`src/rtl/div_seq_ctrl_if.sv`:
```
// -----------------------------------------------------------------------------
// div_seq_ctrl_if
//
// Request/response bundle between the EX stage and the sequential divider.
//
// Signals (direction as seen by the divider, i.e. the slave modport):
//   div_valid     in   1     EX holds a divide op; opcode/operands stable while high
//   div_opcode    in   2     00 DIV, 01 DIVU, 10 REM, 11 REMU
//   operand1      in   XLEN  dividend (rs1)
//   operand2      in   XLEN  divisor (rs2)
//   flush         in   1     pipeline flush; abort any op in flight
//   div_ready     out  1     divider idle and able to accept
//   stall_o       out  1     freeze IF/ID/EX while the loop is busy
//   result_valid  out  1     one-cycle result strobe
//   result_o      out  XLEN  quotient or remainder
//
// master: the EX-stage side that issues requests.
// slave:  the divider.
// -----------------------------------------------------------------------------
interface div_seq_ctrl_if #(
    parameter int unsigned XLEN = 32
);
    logic            div_valid;
    logic [1:0]      div_opcode;
    logic [XLEN-1:0] operand1;
    logic [XLEN-1:0] operand2;
    logic            flush;
    logic            div_ready;
    logic            stall_o;
    logic            result_valid;
    logic [XLEN-1:0] result_o;

    modport master (
        output div_valid,
        output div_opcode,
        output operand1,
        output operand2,
        output flush,
        input  div_ready,
        input  stall_o,
        input  result_valid,
        input  result_o
    );

    modport slave (
        input  div_valid,
        input  div_opcode,
        input  operand1,
        input  operand2,
        input  flush,
        output div_ready,
        output stall_o,
        output result_valid,
        output result_o
    );
endinterface

```
`src/rtl/div_seq_ctrl.sv`:
```
// -----------------------------------------------------------------------------
// div_seq_ctrl
//
// Multi-cycle sequencer for RV32M DIV/DIVU/REM/REMU in the EX stage.
//   - One request per valid/ready handshake.
//   - Divide-by-zero and signed overflow resolve in a single cycle.
//   - Everything else runs a radix-2 restoring shift-subtract loop on
//     magnitudes, one quotient bit per cycle, followed by a sign-fix cycle.
//   - stall_o freezes IF/ID/EX while the loop is busy.
//
// Ports:
//   clk    in  1   clock, rising edge
//   rst_n  in  1   asynchronous reset, active low
//   bus    slave modport of div_seq_ctrl_if (request, flush, ready, stall,
//          result strobe and result value)
//
// Latency from the accept edge to result_valid:
//   special cases 1 cycle, normal ops XLEN+2 cycles.
// -----------------------------------------------------------------------------
module div_seq_ctrl #(
    parameter int unsigned XLEN = 32
) (
    input logic           clk,
    input logic           rst_n,
    div_seq_ctrl_if.slave bus
);

    localparam int unsigned CW = $clog2(XLEN + 1);

    localparam logic [1:0] IDLE = 2'd0;
    localparam logic [1:0] CALC = 2'd1;
    localparam logic [1:0] FIX  = 2'd2;
    localparam logic [1:0] DONE = 2'd3;

    localparam logic [XLEN-1:0] MIN_NEG = {1'b1, {(XLEN-1){1'b0}}};
    localparam logic [XLEN-1:0] ALL_ONE = {XLEN{1'b1}};

    // -------------------------------------------------------------------------
    // State
    // -------------------------------------------------------------------------
    logic [1:0]      state_q, state_d;
    logic [CW-1:0]   cnt_q, cnt_d;
    logic [XLEN-1:0] rem_q, rem_d;
    logic [XLEN-1:0] quo_q, quo_d;
    logic [XLEN-1:0] dvsr_q, dvsr_d;
    logic [XLEN-1:0] res_q, res_d;
    logic            is_rem_q, is_rem_d;
    logic            q_neg_q, q_neg_d;
    logic            r_neg_q, r_neg_d;

    // -------------------------------------------------------------------------
    // Request decode (only meaningful in IDLE)
    // -------------------------------------------------------------------------
    logic            accept;
    logic            op_signed;
    logic            op_rem;
    logic            sign1;
    logic            sign2;
    logic            div_zero;
    logic            overflow;
    logic [XLEN-1:0] abs1;
    logic [XLEN-1:0] abs2;

    assign accept    = (state_q == IDLE) & bus.div_valid & ~bus.flush;
    assign op_signed = ~bus.div_opcode[0];
    assign op_rem    = bus.div_opcode[1];

    // Signs are forced to zero for the unsigned forms so the magnitude path
    // and the sign-fix stage need no separate unsigned handling.
    assign sign1 = op_signed & bus.operand1[XLEN-1];
    assign sign2 = op_signed & bus.operand2[XLEN-1];

    // |MIN_NEG| is MIN_NEG again, which is the correct unsigned magnitude.
    assign abs1 = sign1 ? (-bus.operand1) : bus.operand1;
    assign abs2 = sign2 ? (-bus.operand2) : bus.operand2;

    assign div_zero = (bus.operand2 == '0);
    assign overflow = op_signed & (bus.operand1 == MIN_NEG) & (bus.operand2 == ALL_ONE);

    // -------------------------------------------------------------------------
    // One restoring-division step
    // -------------------------------------------------------------------------
    // The shifted partial remainder needs XLEN+1 bits; the MSB of the
    // difference is the borrow, so it doubles as the compare result.
    logic [XLEN:0]   rem_shift;
    logic [XLEN:0]   rem_diff;
    logic            rem_ge;
    logic [XLEN-1:0] rem_step;
    logic [XLEN-1:0] quo_step;

    assign rem_shift = {rem_q, quo_q[XLEN-1]};
    assign rem_diff  = rem_shift - {1'b0, dvsr_q};
    assign rem_ge    = ~rem_diff[XLEN];
    // After a successful subtract the remainder is below dvsr, so it fits.
    assign rem_step  = rem_ge ? rem_diff[XLEN-1:0] : rem_shift[XLEN-1:0];
    assign quo_step  = {quo_q[XLEN-2:0], rem_ge};

    // -------------------------------------------------------------------------
    // Next-state logic
    // -------------------------------------------------------------------------
    always_comb begin
        state_d  = state_q;
        cnt_d    = cnt_q;
        rem_d    = rem_q;
        quo_d    = quo_q;
        dvsr_d   = dvsr_q;
        res_d    = res_q;
        is_rem_d = is_rem_q;
        q_neg_d  = q_neg_q;
        r_neg_d  = r_neg_q;

        case (state_q)
            IDLE: begin
                if (accept) begin
                    is_rem_d = op_rem;
                    if (div_zero) begin
                        res_d   = op_rem ? bus.operand1 : ALL_ONE;
                        state_d = DONE;
                    end else if (overflow) begin
                        res_d   = op_rem ? '0 : MIN_NEG;
                        state_d = DONE;
                    end else begin
                        rem_d   = '0;
                        quo_d   = abs1;
                        dvsr_d  = abs2;
                        q_neg_d = sign1 ^ sign2;
                        r_neg_d = sign1;
                        cnt_d   = CW'(XLEN);
                        state_d = CALC;
                    end
                end
            end

            CALC: begin
                rem_d = rem_step;
                quo_d = quo_step;
                cnt_d = cnt_q - CW'(1);
                if (cnt_q == CW'(1)) begin
                    state_d = FIX;
                end
            end

            FIX: begin
                if (is_rem_q) begin
                    res_d = r_neg_q ? (-rem_q) : rem_q;
                end else begin
                    res_d = q_neg_q ? (-quo_q) : quo_q;
                end
                state_d = DONE;
            end

            DONE: begin
                state_d = IDLE;
            end

            default: begin
                state_d = IDLE;
            end
        endcase

        // Flush only redirects control; datapath registers keep whatever
        // they were given above, which is harmless once back in IDLE.
        if (bus.flush) begin
            state_d = IDLE;
        end
    end

    // -------------------------------------------------------------------------
    // Registers
    // -------------------------------------------------------------------------
    always_ff @(posedge clk or negedge rst_n) begin
        if (!rst_n) begin
            state_q  <= IDLE;
            cnt_q    <= '0;
            rem_q    <= '0;
            quo_q    <= '0;
            dvsr_q   <= '0;
            res_q    <= '0;
            is_rem_q <= 1'b0;
            q_neg_q  <= 1'b0;
            r_neg_q  <= 1'b0;
        end else begin
            state_q  <= state_d;
            cnt_q    <= cnt_d;
            rem_q    <= rem_d;
            quo_q    <= quo_d;
            dvsr_q   <= dvsr_d;
            res_q    <= res_d;
            is_rem_q <= is_rem_d;
            q_neg_q  <= q_neg_d;
            r_neg_q  <= r_neg_d;
        end
    end

    // -------------------------------------------------------------------------
    // Outputs
    // -------------------------------------------------------------------------
    // div_ready depends on state only, so there is no combinational path
    // from div_valid back to div_ready.
    assign bus.div_ready    = (state_q == IDLE);
    assign bus.result_valid = (state_q == DONE) & ~bus.flush;
    assign bus.result_o     = res_q;

    // Stall covers the accept cycle through the FIX cycle; DONE releases the
    // pipeline in the same cycle the result is presented.
    always_comb begin
        bus.stall_o = 1'b0;
        case (state_q)
            IDLE:       bus.stall_o = accept;
            CALC, FIX:  bus.stall_o = bus.div_valid;
            default:    bus.stall_o = 1'b0;
        endcase
    end

endmodule

```
`src/flat_wrapper.sv`:
```
// flat-port wrapper written by rule: the top's interface ports become plain ports
module div_seq_ctrl_flat 
#(
    parameter int unsigned XLEN = 32
)
  (clk, rst_n, bus_div_valid, bus_div_opcode, bus_operand1, bus_operand2, bus_flush, bus_div_ready, bus_stall_o, bus_result_valid, bus_result_o);
  div_seq_ctrl_if #(.XLEN(XLEN)) bus_i ();
  input logic clk;
  input logic rst_n;
  input wire logic [$bits(bus_i.div_valid)-1:0] bus_div_valid;
  input wire logic [$bits(bus_i.div_opcode)-1:0] bus_div_opcode;
  input wire logic [$bits(bus_i.operand1)-1:0] bus_operand1;
  input wire logic [$bits(bus_i.operand2)-1:0] bus_operand2;
  input wire logic [$bits(bus_i.flush)-1:0] bus_flush;
  output wire logic [$bits(bus_i.div_ready)-1:0] bus_div_ready;
  output wire logic [$bits(bus_i.stall_o)-1:0] bus_stall_o;
  output wire logic [$bits(bus_i.result_valid)-1:0] bus_result_valid;
  output wire logic [$bits(bus_i.result_o)-1:0] bus_result_o;
  assign bus_i.div_valid = bus_div_valid;
  assign bus_i.div_opcode = bus_div_opcode;
  assign bus_i.operand1 = bus_operand1;
  assign bus_i.operand2 = bus_operand2;
  assign bus_i.flush = bus_flush;
  assign bus_div_ready = bus_i.div_ready;
  assign bus_stall_o = bus_i.stall_o;
  assign bus_result_valid = bus_i.result_valid;
  assign bus_result_o = bus_i.result_o;
  div_seq_ctrl #(.XLEN(XLEN)) u_core (.clk(clk), .rst_n(rst_n), .bus(bus_i));
endmodule
```
`config.mk`:
```
export PLATFORM = asap7
export DESIGN_NAME = div_seq_ctrl_flat
export DESIGN_NICKNAME = d
export VERILOG_FILES = /design/src/rtl/div_seq_ctrl_if.sv /design/src/rtl/div_seq_ctrl.sv /design/src/flat_wrapper.sv
export SDC_FILE = /design/constraint.sdc
export NUM_CORES = 1
export LEC_CHECK = 0
export BUFFER_PORTS_ARGS = -buffer_cell BUFx2_ASAP7_75t_R
export CORE_ASPECT_RATIO = 1.4
export CORE_UTILIZATION = 61
export CORNER = TC
export DETAILED_ROUTE_END_ITERATION = 8
export GPL_ROUTABILITY_DRIVEN = 0
export PLACE_DENSITY = 0.82
export SYNTH_ARGS = -nofsm -noshare
export SYNTH_HDL_FRONTEND = slang
export SYNTH_SLANG_ARGS = --single-unit
```
`constraint.sdc`:
```
# times in ps, capacitances in fF
create_clock -name clk -period 680 [get_ports clk]
set_clock_uncertainty 20 [all_clocks]
set_input_delay 102 -clock clk [delete_from_list [all_inputs] [get_ports clk]]
set_output_delay 102 -clock clk [all_outputs]
set_load 1 [all_outputs]
```
[Yosys cells after proc, flatten, opt, wreduce, memory -nomap -nowiden]
Cells that the tools add are included.
Storage, ports and cells
  bits in registers: 139
  input port bits: 70
  output and inout port bits: 35
  word-level logic and storage cells: 81
Cells by class
  add/sub/neg operators: 6
  eq/ne operators: 12
  mux-type cells: 31
  bitwise logic cells: 13
  reductions and logical operators: 10
Operators with widths (count)
  32-bit 2-to-1 mux: 17
  32-bit one-hot mux with 2 select lines: 3
  32-bit negator: 4
  32-bit == test, second input constant: 2
  33-bit by 32-bit subtractor with 33-bit output: 1
  32-bit zero test: 1
  6-bit 2-to-1 mux: 3
  6-bit one-hot mux with 2 select lines: 1
  2-bit 2-to-1 mux: 5
  2-bit one-hot mux with 4 select lines: 1
  4-bit AND reduction: 2
  1-bit bitwise AND: 7
  6-bit by 1-bit == test with 1-bit output, second input constant: 1
  3-bit by 2-bit != test with 1-bit output, second input constant: 2
  6-bit by 1-bit subtractor with 6-bit output, second input constant: 1
  1-bit inverter: 5
  2-bit == test, second input constant: 2
  2-bit != test, second input constant: 2
  2-bit AND reduction: 2
  2-bit nonzero test: 2
  3-bit by 1-bit != test with 1-bit output, second input constant: 1
  3-bit AND reduction: 1
  2-bit by 1-bit == test with 1-bit output, second input constant: 1
  2-bit zero test: 1
  other kinds (4): 4

[Depth between registers and ports, before layout]
Gate-level depths: netlist of the first run.
  depth after elaboration: 8
  depth in mapped cells: 15
  depth with buffers taken out: 13

[Worst setup path before layout of the first run]
OpenSTA, ideal clock, no wires.
  kind: flip-flop to flip-flop
  from: register u_core.rem_q[0]
  to: register u_core.rem_q[15]
  setup time: 18.8 ps
  arrival: 490.4 ps
  data required time: 641.2 ps
  path slack: 150.8 ps
  cell stages (with the launch flop): 16
  path buffers: 3
  period minus slack after synthesis: 529.2 ps
  cells stage by stage: DFFASRHQNx1 > BUFx2 > INVx1 > FAx1 > INVx1 > MAJx2 > AO211x2 > AND4x1 > OA31x2 > OA211x2 > OR4x1 > BUFx3 > NAND3x2 > BUFx2 > AND4x1 > OR3x1
Between the ends
  word-level cells in the longest chain between the ends: 3
RTL lines
  start: declaration: line div_seq_ctrl.sv:43  | logic [XLEN-1:0] rem_q, rem_d;
  start signal: assignment: line div_seq_ctrl.sv:185  | rem_q <= rem_d;
  33-bit by 32-bit subtractor with 33-bit output: line div_seq_ctrl.sv:92  | assign rem_diff = rem_shift - {1'b0, dvsr_q};
  32-bit 2-to-1 mux: line div_seq_ctrl.sv:95  | assign rem_step = rem_ge ? rem_diff[XLEN-1:0] : rem_shift[XLEN-1:0];
  32-bit one-hot mux with 2 select lines: line div_seq_ctrl.sv:112  | case (state_q)
Every way passes these cells.
A chain may end at the register's enable or synchronous reset.

[Worst setup path after layout of the first run]
  from: register u_core.rem_q[0]
  to: register u_core.rem_q[19]
The elaborated chain is that of the path after synthesis.

==> impl_metrics.env, run 1 <==
export IMPL_route_detailed_wl_per_inst_microns=2.33
export IMPL_clock_latency_ps=88
export IMPL_clk_pin_slew_ps=16
export IMPL_cts_tree="done"
export IMPL_grt_first_pass_wirelength_microns=6410
export IMPL_critPathRequiredTime_ps=726
export IMPL_final_area_sq_um=203
export IMPL_avgViaCountPerCell=8.08
export IMPL_synth_avg_cell_area_sq_um=0.132
export IMPL_leakage_nw=158
export IMPL_dr_pass1_iters=4
export IMPL_async_flop_share_pct=100
export IMPL_route_m3_wl_microns=2270
export IMPL_setup_viol=0
export IMPL_grt_pass1_vias=12658
export IMPL_dp_slack_ps=52.3
export IMPL_crit_path_end_kind="register"
export IMPL_synth_seq_cells=139
export IMPL_m4_length_microns=442
export IMPL_synth_cell_type_count=48
export IMPL_timing_final_crit_share_pct=87.9
export IMPL_row_count=75
export IMPL_ctsLongestPathBuffers=2
export IMPL_diodes=0
export IMPL_seq_area_frac_synth_pct=28.6
export IMPL_synthToLayoutAreaGrowth_pct=10.3
export IMPL_cts_buffers=17
export IMPL_nFillCells=1575
export IMPL_synth_cell_area_sq_um=184
export IMPL_first_iter_violations=383
export IMPL_cts_root_buf="BUFx4"
export IMPL_fin_crit_ps=598
export IMPL_drt_drc_violations_left=0
export IMPL_pin_count=105
export IMPL_finalSetupTns_ps=0
export IMPL_die_w_microns=16.7
export IMPL_core_area_sq_um=296
export IMPL_m2_length_microns=1300
export IMPL_finalMaxSlewViolations=0
export IMPL_port_buffers=104
export IMPL_p_per_area_nw_per_um2=9140
export IMPL_grt_total_usage_pct=13.1
export IMPL_ir_drop_v=0.00293
export IMPL_dp_cells=1723
export IMPL_wirelength_microns=4100
export IMPL_rsz0062_at_grt="no"
export IMPL_hpwl_microns=3160
export IMPL_path_max_fanout=13
export IMPL_nets=1663
export IMPL_fin_cells=1755
export IMPL_finalHoldViolCount=0
export IMPL_worst_pin_slew_ps=227
export IMPL_fp_dieH_microns=22.6
export IMPL_crit_type="reg2reg"
export IMPL_grt_start_max_net_pins=80
export IMPL_drive_gt1_share_pct=42.0
export IMPL_total_power_mw=1.86
export IMPL_synth_warnings=1
export IMPL_crit_path_start_kind="register"
export IMPL_postCtsSetupBuffers=0
export IMPL_syn_inst=1393
export IMPL_cap_violations=0
export IMPL_final_antenna_net_count=0
export IMPL_cts_repair_resized=0
export IMPL_cts_sinks=139
export IMPL_slew_headroom_pct=29.0
export IMPL_final_cell_mix="DFFASRHQNx1 (139), TIEHIx1 (139), AO21x1 (123)"
export IMPL_status="finished clean"
export IMPL_dieArea_sq_um=377
export IMPL_vias=14172
export IMPL_gr_total_overflow=0
export IMPL_timing_hold_ws_ps=16.3
export IMPL_initial_core_util_pct=62.2
export IMPL_synth_main_ff_cell="DFFASRHQNx1"
export IMPL_hold_class="in2reg"
export IMPL_arrival_ps=644
export IMPL_cts_htree_levels=4
export IMPL_hold_buffers=0
export IMPL_setup_slack_ps=82.2
export IMPL_utilization_pct=68.6
export IMPL_timing_fmax_ghz=1.67
export IMPL_post_dp_cell_area_sq_um=198
==> per-layer routing <==
metal  global-route usage (%)  up-vias  share of wire, %
M4                       2.46       66                11
M3                       30.2      997                55
M6                          0        0                 0
M7                          0        -                 0
M2                       27.6     7859                32
M1                          -     5250                 -
M5                       2.95        0               2.0
==> area by class of cell <==
cell class,instances,area (sq um),area share [%]
Clock buffer,25,4.94,2.43
Clock inverter,7,0.554,0.272
Inverter,96,4.23,2.08
Multi-Input combinational cell,1073,121,59.3
Sequential cell,139,52.7,25.9
Tap cell,150,4.37,2.15
Tie cell,139,6.08,2.99
Timing Repair Buffer,126,9.83,4.83
==> kinds of logic (layout without fill, tap and decap cells) <==
logic type | Yosys count | count (layout) | synth area share (%)
AOI/OAI and AO/OA | 474 | 474 | 28.8
and+or+nand+nor | 415 | 415 | 20.9
buffers and inverters | 180 | 254 | 5.94
xor gates and xnor gates | 168 | 168 | 14.6
DFF | 139 | 139 | 28.6
adders and majority gates | 16 | 16 | 1.18
other | 1 | 139 | 0.0237
==> flip-flops by register name, summed over array words and instances (netlist names) <==
name and count:
u_core.r_neg_q 1, u_core.quo_q 32, u_core.dvsr_q 32, u_core.state_q 2, u_core.rem_q 32, u_core.is_rem_q 1, u_core.q_neg_q 1, u_core.cnt_q 6
u_core.bus.result_o 32
==> report_power, final <==
group          switching [mW]  leakage, nW  internal (mW)
clock network          0.0997         7.96          0.153
registers               0.155         23.1          0.356
logic                   0.511          127          0.584
total                   0.766          158           1.09
==> worst max-delay path, cell delays in order (launching register included) <==
cell and delay (ps):
DFFASRHQNx1 61, INVx1 34, FAx1 43, INVx1 20, MAJx2 29, AO211x2 35, AND4x1 39, OA31x2 38
OA211x2 37, OR4x1 32, BUFx3 34, AND3x1 83, AND2x2 41, OA31x2 26
==> cells in the mapped netlist, types with 2 or more instances <==
library cell  count  area [sq um]
AND2x2           88          7.70
AND3x1           66          5.77
AND4x1           35          3.57
AND5x1           12          1.40
AO21x1          123          10.8
AO21x2            4         0.408
AO221x1          19          2.77
AO22x1            7         0.919
AO31x2            3         0.700
AO32x1           28          3.27
AOI211x1         13          2.27
AOI21x1          18          2.10
AOI22x1           2         0.292
BUFx2            59          4.30
BUFx3            19          1.66
BUFx4f            4         0.467
BUFx6f            2         0.292
DFFASRHQNx1     139          52.7
INVx1            94          4.11
INVx2             2         0.117
MAJx2            15          1.97
NAND2x1          63          5.51
NAND3x1           6         0.962
NOR2x1           16          1.40
OA211x2          46          5.37
OA21x2          121          12.3
OA22x2           24          3.50
OA31x2            2         0.437
OAI21x1          53          6.18
OAI22x1           8          1.17
OR2x2            36          3.15
OR3x1            69          6.04
OR4x1             9         0.919
OR4x2             2         0.233
OR5x1             8         0.933
XNOR2x2         120          19.2
XOR2x2           47          7.54
==> worst paths after layout <==
kind / from / endpoint / slack (ps) / depth (start not counted)
worst max-delay path: u_core.rem_q[0]$_DFFE_PN0P_ / u_core.rem_q[19]$_DFFE_PN0P_ / 82 / 13
worst min-delay path: bus_div_opcode[1] / u_core.is_rem_q$_DFFE_PN0P_ / 16 / 2
worst max register to register: u_core.rem_q[0]$_DFFE_PN0P_ / u_core.rem_q[19]$_DFFE_PN0P_ / 82 / 13
worst min register to register: u_core.bus.result_o[18]$_DFFE_PN0P_ / u_core.bus.result_o[18]$_DFFE_PN0P_ / 37 / 1
max in group asynchronous: rst_n / u_core.bus.result_o[29]$_DFFE_PN0P_ / 466 / 2
min in group asynchronous: rst_n / u_core.dvsr_q[1]$_DFFE_PN0P_ / 22 / 1
No activity file was read; power rests on OpenSTA's default activity.
==> inputs of run 2 (changes only) <==
- ABC_AREA: default -> 1
==> run 2 against run 1 <==
Effect of this change:
- maximum frequency grew 15%
- non-clock buffer count is the same
- register-to-register slack gained 79 ps
- hold slack gained 6.1 ps
- die area grew 20%
- via count grew 22%
- sequential cell count is the same
- sequential share of layout area shrank 4.5 points
- worst setup slack gained 79 ps
- largest cell class unchanged
- largest power group unchanged
- highest routed layer unchanged
==> impl_metrics.env, run 2 <==
export IMPL_cts_repair_resized=0
export IMPL_crit_cells=12
export IMPL_worstRegToRegCells=12
export IMPL_path_max_fanout=30
export IMPL_cts_buffers=17
export IMPL_first_iter_violations=288
export IMPL_critPathBufInv=2
export IMPL_synth_cell_area_sq_um=226
export IMPL_vias=17333
export IMPL_layout_commonest_cell="NAND2x1"
export IMPL_async_flop_share_pct=100
export IMPL_cts_tree="done"
export IMPL_crit_path_start_kind="register"
export IMPL_grt_pass1_vias=15853
export IMPL_yosys_area_top_type="DFFASRHQNx1"
export IMPL_final_cell_mix="NAND2x1 (272), INVx1 (241), NOR2x1 (220)"
export IMPL_fp_dieH_microns=24.8
export IMPL_ctsLongestPathBuffers=2
export IMPL_synth_main_ff_cell="DFFASRHQNx1"
export IMPL_rsz0062_at_grt="no"
export IMPL_arrival_ps=556
export IMPL_hold_class="in2async"
export IMPL_core_area_sq_um=367
export IMPL_crit_chain="INVx1, FAx1, NOR2x1, OAI21x1, OAI21x1, NAND2x1, AOI21x1, OAI21x1, NAND2x2, BUFx6f, NOR2x1, OAI21x1"
export IMPL_cts_htree_levels=4
export IMPL_crit_path_end="u_core.rem_q[7]$_DFFE_PN0P_"
export IMPL_clock_latency_ps=86
export IMPL_power_switching_mw=1.36
export IMPL_setup_viol=0
export IMPL_port_buffers=104
export IMPL_leakage_nw=173
export IMPL_dieArea_sq_um=452
export IMPL_combPwrFrac_pct=66.9
export IMPL_worst_pin_slew_ps=240
export IMPL_drt_drc_violations_left=0
export IMPL_synth_comb_area_leader="simple AND/OR/NAND/NOR gates"
export IMPL_route_detailed_wl_per_inst_microns=2.41
export IMPL_netlist_top_cells_area="DFFASRHQNx1 (23%), OAI21x1 (11%), NAND2x1 (11%)"
export IMPL_cap_violations=0
export IMPL_syn_inst=1925
export IMPL_path_common_cell="OAI21x1"
export IMPL_synthTopCellsByCount="NAND2x1 (272), INVx1 (243), NOR2x1 (220), OAI21x1 (217), AOI21x1 (143)"
export IMPL_crit_type="reg2reg"
export IMPL_cts_sinks=139
export IMPL_r2r_start="u_core.rem_q[0]$_DFFE_PN0P_"
export IMPL_m4_length_microns=572
export IMPL_clkPwrFrac_pct=12.2
export IMPL_ir_drop_v=0.00492
export IMPL_p_per_area_nw_per_um2=10600
export IMPL_dp_cells=2266
export IMPL_diodes=0
export IMPL_die_w_microns=18.3
export IMPL_synth_cell_type_count=44
export IMPL_timing_final_crit_share_pct=76.2
export IMPL_clk_pin_slew_ps=14
export IMPL_m2_length_microns=1660
export IMPL_crit_path_start="u_core.rem_q[0]$_DFFE_PN0P_"
export IMPL_r2r_end="u_core.rem_q[7]$_DFFE_PN0P_"
export IMPL_nets=2188
export IMPL_drive_gt1_share_pct=21.9
export IMPL_switching_share_pct=51.9
export IMPL_postCtsSetupBuffers=0
export IMPL_synth_seq_cells=139
export IMPL_timing_hold_ws_ps=22.4
export IMPL_slew_headroom_pct=24.9
export IMPL_grt_total_usage_pct=14.6
export IMPL_synthToLayoutAreaGrowth_pct=8.90
export IMPL_grt_first_pass_wirelength_microns=8370
export IMPL_dr_pass1_iters=4
export IMPL_critPathRequiredTime_ps=718
export IMPL_final_antenna_net_count=0
export IMPL_synth_warnings=1
export IMPL_gr_total_overflow=0
export IMPL_synth_avg_cell_area_sq_um=0.117
export IMPL_synth_top_cell_area_share_pct=23.3
export IMPL_wirelength_microns=5530
export IMPL_grt_start_max_net_pins=73
export IMPL_row_count=84
export IMPL_finalHoldViolCount=0
export IMPL_timing_fmax_ghz=1.93
export IMPL_pin_count=105
export IMPL_yosys_cell_count_top_type="NAND2x1"
export IMPL_path_delay_family="simple AND/OR/NAND/NOR gates"
export IMPL_hold_buffers=0
export IMPL_status="finished clean"
export IMPL_finalMaxSlewViolations=0
export IMPL_hpwl_microns=4460
export IMPL_initial_core_util_pct=61.4
export IMPL_avgViaCountPerCell=7.54
export IMPL_synth_compound_area_share_pct=27.7
export IMPL_r2r_setup_slack_ps=162
export IMPL_fin_cells=2298
export IMPL_slowest_delay_ps=76
export IMPL_crit_path_end_kind="register"
export IMPL_seq_power_share_pct=20.9
export IMPL_synthSimpleGateAreaFrac_pct=31.3
export IMPL_seq_area_frac_synth_pct=23.3
export IMPL_synth_xor_area_share_pct=8.69
export IMPL_slowest_stage="DFFASRHQNx1"
export IMPL_synthAdderAreaFrac_pct=0.207
export IMPL_fin_crit_ps=518
export IMPL_p_int_mw=1.26
export IMPL_finalSetupTns_ps=0
export IMPL_route_m3_wl_microns=3070
export IMPL_cts_root_buf="BUFx8"
[run 2: cell count changes in the layout (fill, tap and decap cells not counted), moves of 28 or more]
cell | previous run | this run
AND2x2 | 88 | 58
AO32x1 | 28 | 0
AOI21x1 | 18 | 143
INVx1 | 94 | 241
NAND2x1 | 63 | 272
NOR2x1 | 16 | 220
OA211x2 | 46 | 2
OA21x2 | 121 | 74
OAI21x1 | 53 | 217
OR3x1 | 69 | 21
XNOR2x2 | 120 | 25
XOR2x2 | 47 | 94
[run 2: kinds of logic (layout without fill, tap and decap cells)]
logic type,after synthesis,in the layout
xor gates and xnor gates,122,122
buffers and inverters,345,412
AOI/OAI and AO/OA,572,572
DFF,139,139
other,1,139
adders and majority gates,3,3
and+or+nand+nor,743,743
[run 2: worst min-delay path by stage]
stage | from | endpoint | cells past startpoint
finish | rst_n | u_core.dvsr_q[16]$_DFFE_PN0P_ | 1
global route | bus_operand2[31] | u_core.dvsr_q[31]$_DFFE_PN0P_ | 3
CTS | bus_operand2[31] | u_core.dvsr_q[31]$_DFFE_PN0P_ | 3
detailed placement | u_core.bus.result_o[6]$_DFFE_PN0P_ | u_core.bus.result_o[6]$_DFFE_PN0P_ | 1
global placement | u_core.bus.result_o[6]$_DFFE_PN0P_ | u_core.bus.result_o[6]$_DFFE_PN0P_ | 1
floorplan | u_core.bus.result_o[6]$_DFFE_PN0P_ | u_core.bus.result_o[6]$_DFFE_PN0P_ | 1
[run 2: power groups by stage]
| stage | sequential (mW) | combinational [mW] | clock, mW |
|---|---|---|---|
| after floorplan | 0.472 | 1.63 | 0 |
| after global placement | 0.545 | 1.71 | 0 |
| after detailed placement | 0.548 | 1.73 | 0 |
| after CTS | 0.544 | 1.74 | 0.318 |
| after global routing | 0.554 | 1.81 | 0.326 |
| final | 0.545 | 1.75 | 0.318 |
[run 2: layout make-up]
type                       count  area (sq um)
multi-input combinational   1440           153
fill                        1987           122
sequential                   139          52.7
inverter                     254          11.3
timing repair buffer         126          9.89
tie                          139          6.08
clock buffer                  17          5.31
tap                          168          4.90
clock inverter                15          2.49
[run 2: stage by stage]
| step | cell area [sq um] | setup slack [ps] | power [mW] | utilization (%) |
|---|---|---|---|---|
| 2_1_floorplan | 232 | 262 | 2.10 | - |
| 3_3_place_gp | 238 | 141 | 2.25 | 64.7 |
| 3_5_place_dp | 238 | 146 | 2.27 | 64.8 |
| 4_1_cts | 246 | 172 | 2.60 | 66.9 |
| 5_1_grt | 246 | 149 | 2.69 | 66.9 |
| 6_report | 246 | 162 | 2.61 | 66.9 |
[run 2: metal layers]
| metal | track usage, % | part of all wire [%] | up-vias |
|---|---|---|---|
| M7 | 0 | 0 | - |
| M3 | 33.7 | 55 | 1196 |
| M5 | 4.39 | 4.1 | 0 |
| M2 | 29.4 | 30 | 9559 |
| M4 | 2.84 | 10 | 126 |
| M6 | 0 | 0 | 0 |
| M1 | - | - | 6452 |
==> inputs of run 3 (changes only) <==
- clock period: 680 -> 520 ps (I/O delays scaled with it)
==> run 3 against run 2 <==
Effect of this change:
- power increased by 33%
- worst setup slack got worse by 120 ps
- non-clock buffer count increased by 38
- critical path depth unchanged
- cell count increased by 1.7%
- clock-buffer cell count increased by 1
- global-route usage increased by 0.24 points
- die area unchanged
- final area increased by 1.8%
- clock power increased by 32%
- register-to-register slack got worse by 120 ps
- critical path type unchanged
- critical endpoint is now u_core.rem_q[4]$_DFFE_PN0P_
==> impl_metrics.env, run 3 (synthesis results as in run 2) <==
export IMPL_hold_class="in2async"
export IMPL_clk_pin_slew_ps=15
export IMPL_final_cell_mix="NAND2x1 (272), INVx1 (241), NOR2x1 (220)"
export IMPL_crit_type="reg2reg"
export IMPL_nets=2226
export IMPL_m2_length_microns=1640
export IMPL_setup_viol=0
export IMPL_critPathRequiredTime_ps=558
export IMPL_slowest_stage="DFFASRHQNx1"
export IMPL_finalMaxSlewViolations=0
export IMPL_r2r_start="u_core.rem_q[0]$_DFFE_PN0P_"
export IMPL_ctsLongestPathBuffers=2
export IMPL_port_buffers=104
export IMPL_timing_hold_ws_ps=9.55
export IMPL_leakage_nw=179
export IMPL_grt_pass1_vias=15826
export IMPL_vias=17560
export IMPL_timing_final_crit_share_pct=92.6
export IMPL_hpwl_microns=4580
export IMPL_slowest_delay_ps=74
export IMPL_grt_start_max_net_pins=135
export IMPL_cts_root_buf="BUFx8"
export IMPL_crit_path_end_kind="register"
export IMPL_die_w_microns=18.3
export IMPL_route_detailed_wl_per_inst_microns=2.41
export IMPL_finalSetupTns_ps=0
export IMPL_cts_sinks=139
export IMPL_m4_length_microns=593
export IMPL_pin_count=105
export IMPL_cts_buffers=17
export IMPL_initial_core_util_pct=61.4
export IMPL_r2r_end="u_core.rem_q[4]$_DFFE_PN0P_"
export IMPL_dieArea_sq_um=452
export IMPL_clock_latency_ps=83
export IMPL_worstRegToRegCells=12
export IMPL_path_delay_family="compound AO/OA/AOI/OAI gates"
export IMPL_cts_htree_levels=4
export IMPL_ir_drop_v=0.00733
export IMPL_nFillCells=1961
export IMPL_p_per_area_nw_per_um2=13900
export IMPL_crit_chain="INVx1, FAx1, NOR2x1, OAI21x1, OAI21x1, NAND2x1, AOI21x1, OAI21x1, NAND2x2, BUFx6f, AO21x1, OAI21x1"
export IMPL_avgViaCountPerCell=7.52
export IMPL_core_area_sq_um=367
export IMPL_arrival_ps=520
export IMPL_wirelength_microns=5640
export IMPL_status="finished clean"
export IMPL_drive_gt1_share_pct=23.2
export IMPL_drt_drc_violations_left=0
export IMPL_critPathBufInv=2
export IMPL_diodes=0
export IMPL_r2r_setup_slack_ps=38
export IMPL_fp_dieH_microns=24.8
export IMPL_worst_pin_slew_ps=207
export IMPL_slew_headroom_pct=35.4
export IMPL_crit_path_start_kind="register"
export IMPL_postCtsSetupBuffers=0
export IMPL_grt_total_usage_pct=14.9
export IMPL_cts_tree="done"
export IMPL_rsz0062_at_grt="no"
export IMPL_row_count=84
export IMPL_synthToLayoutAreaGrowth_pct=10.9
export IMPL_hold_buffers=2
export IMPL_grt_first_pass_wirelength_microns=8470
export IMPL_path_common_cell="OAI21x1"
export IMPL_cts_repair_resized=0
export IMPL_utilization_pct=68.1
export IMPL_finalHoldViolCount=0
export IMPL_dr_pass1_iters=4
export IMPL_layout_commonest_cell="NAND2x1"
export IMPL_route_m3_wl_microns=3100
export IMPL_timing_fmax_ghz=2.08
export IMPL_gr_total_overflow=0
export IMPL_final_antenna_net_count=0
export IMPL_fin_crit_ps=482
export IMPL_first_iter_violations=355
export IMPL_path_max_fanout=25
export IMPL_cap_violations=0
==> run 3: cell types whose count changed in the layout (fill, tap and decap cells not counted), sizes merged <==
cell / delta
BUF: +39
CKINVDC: +3
INV: -4
==> run 3: power by group <==
group	switching, mW	leakage [nW]	total [mW]	internal (mW)
clock	0.176	10.6	0.419	0.243
combinational	1.44	145	2.39	0.954
sequential	0.183	23.2	0.674	0.491
==> run 3: metal layers <==
layer | share of wire [%] | vias to the layer above | track usage [%]
M4 | 11 | 145 | 2.67
M7 | 0 | - | 0
M1 | - | 6528 | -
M2 | 29 | 9704 | 29.4
M5 | 5.4 | 0 | 5.63
M3 | 55 | 1183 | 34.0
M6 | 0 | 0 | 0
==> run 3: worst max-delay path by stage <==
| stage | end | start | cells after the start |
|---|---|---|---|
| floorplan | u_core.rem_q[13]$_DFFE_PN0P_ | u_core.rem_q[0]$_DFFE_PN0P_ | 13 |
| global placement | u_core.rem_q[25]$_DFFE_PN0P_ | u_core.rem_q[0]$_DFFE_PN0P_ | 13 |
| detailed placement | u_core.rem_q[23]$_DFFE_PN0P_ | u_core.rem_q[0]$_DFFE_PN0P_ | 12 |
| CTS | u_core.rem_q[13]$_DFFE_PN0P_ | u_core.rem_q[0]$_DFFE_PN0P_ | 12 |
| global route | u_core.rem_q[23]$_DFFE_PN0P_ | u_core.rem_q[0]$_DFFE_PN0P_ | 13 |
| finish | u_core.rem_q[4]$_DFFE_PN0P_ | u_core.rem_q[0]$_DFFE_PN0P_ | 12 |
==> run 3: cell type report <==
class / instances / area, sq um / area share (%)
multi-input cells: 1440 / 153 / 61.2
flip-flops and latches: 139 / 52.7 / 21.0
repair buffers: 164 / 13.7 / 5.47
inverters: 254 / 11.3 / 4.53
tie cells: 139 / 6.08 / 2.43
clock buffers: 18 / 5.51 / 2.20
well taps: 168 / 4.90 / 1.96
clock inverters: 14 / 2.99 / 1.19
==> run 3: worst register-to-register path: stages (launching register included) <==
cell	delay, ps
DFFASRHQNx1	74
INVx1	40
FAx1	44
NOR2x1	27
OAI21x1	26
OAI21x1	26
NAND2x1	20
AOI21x1	16
OAI21x1	31
NAND2x2	38
BUFx6f	49
AO21x1	37
OAI21x1	13
==> run 3: per-stage QoR <==
stage | setup WS (ps) | cells | power (mW) | instance area (sq um)
6_report | 38.4 | 2336 | 3.48 | 250
5_1_grt | 21.2 | 2336 | 3.59 | 250
4_1_cts | 45.2 | 2335 | 3.46 | 250
3_5_place_dp | 46.1 | 2301 | 3.04 | 241
3_3_place_gp | 55.8 | 2301 | 3.01 | 241
2_1_floorplan | 115 | 2063 | 2.75 | 232
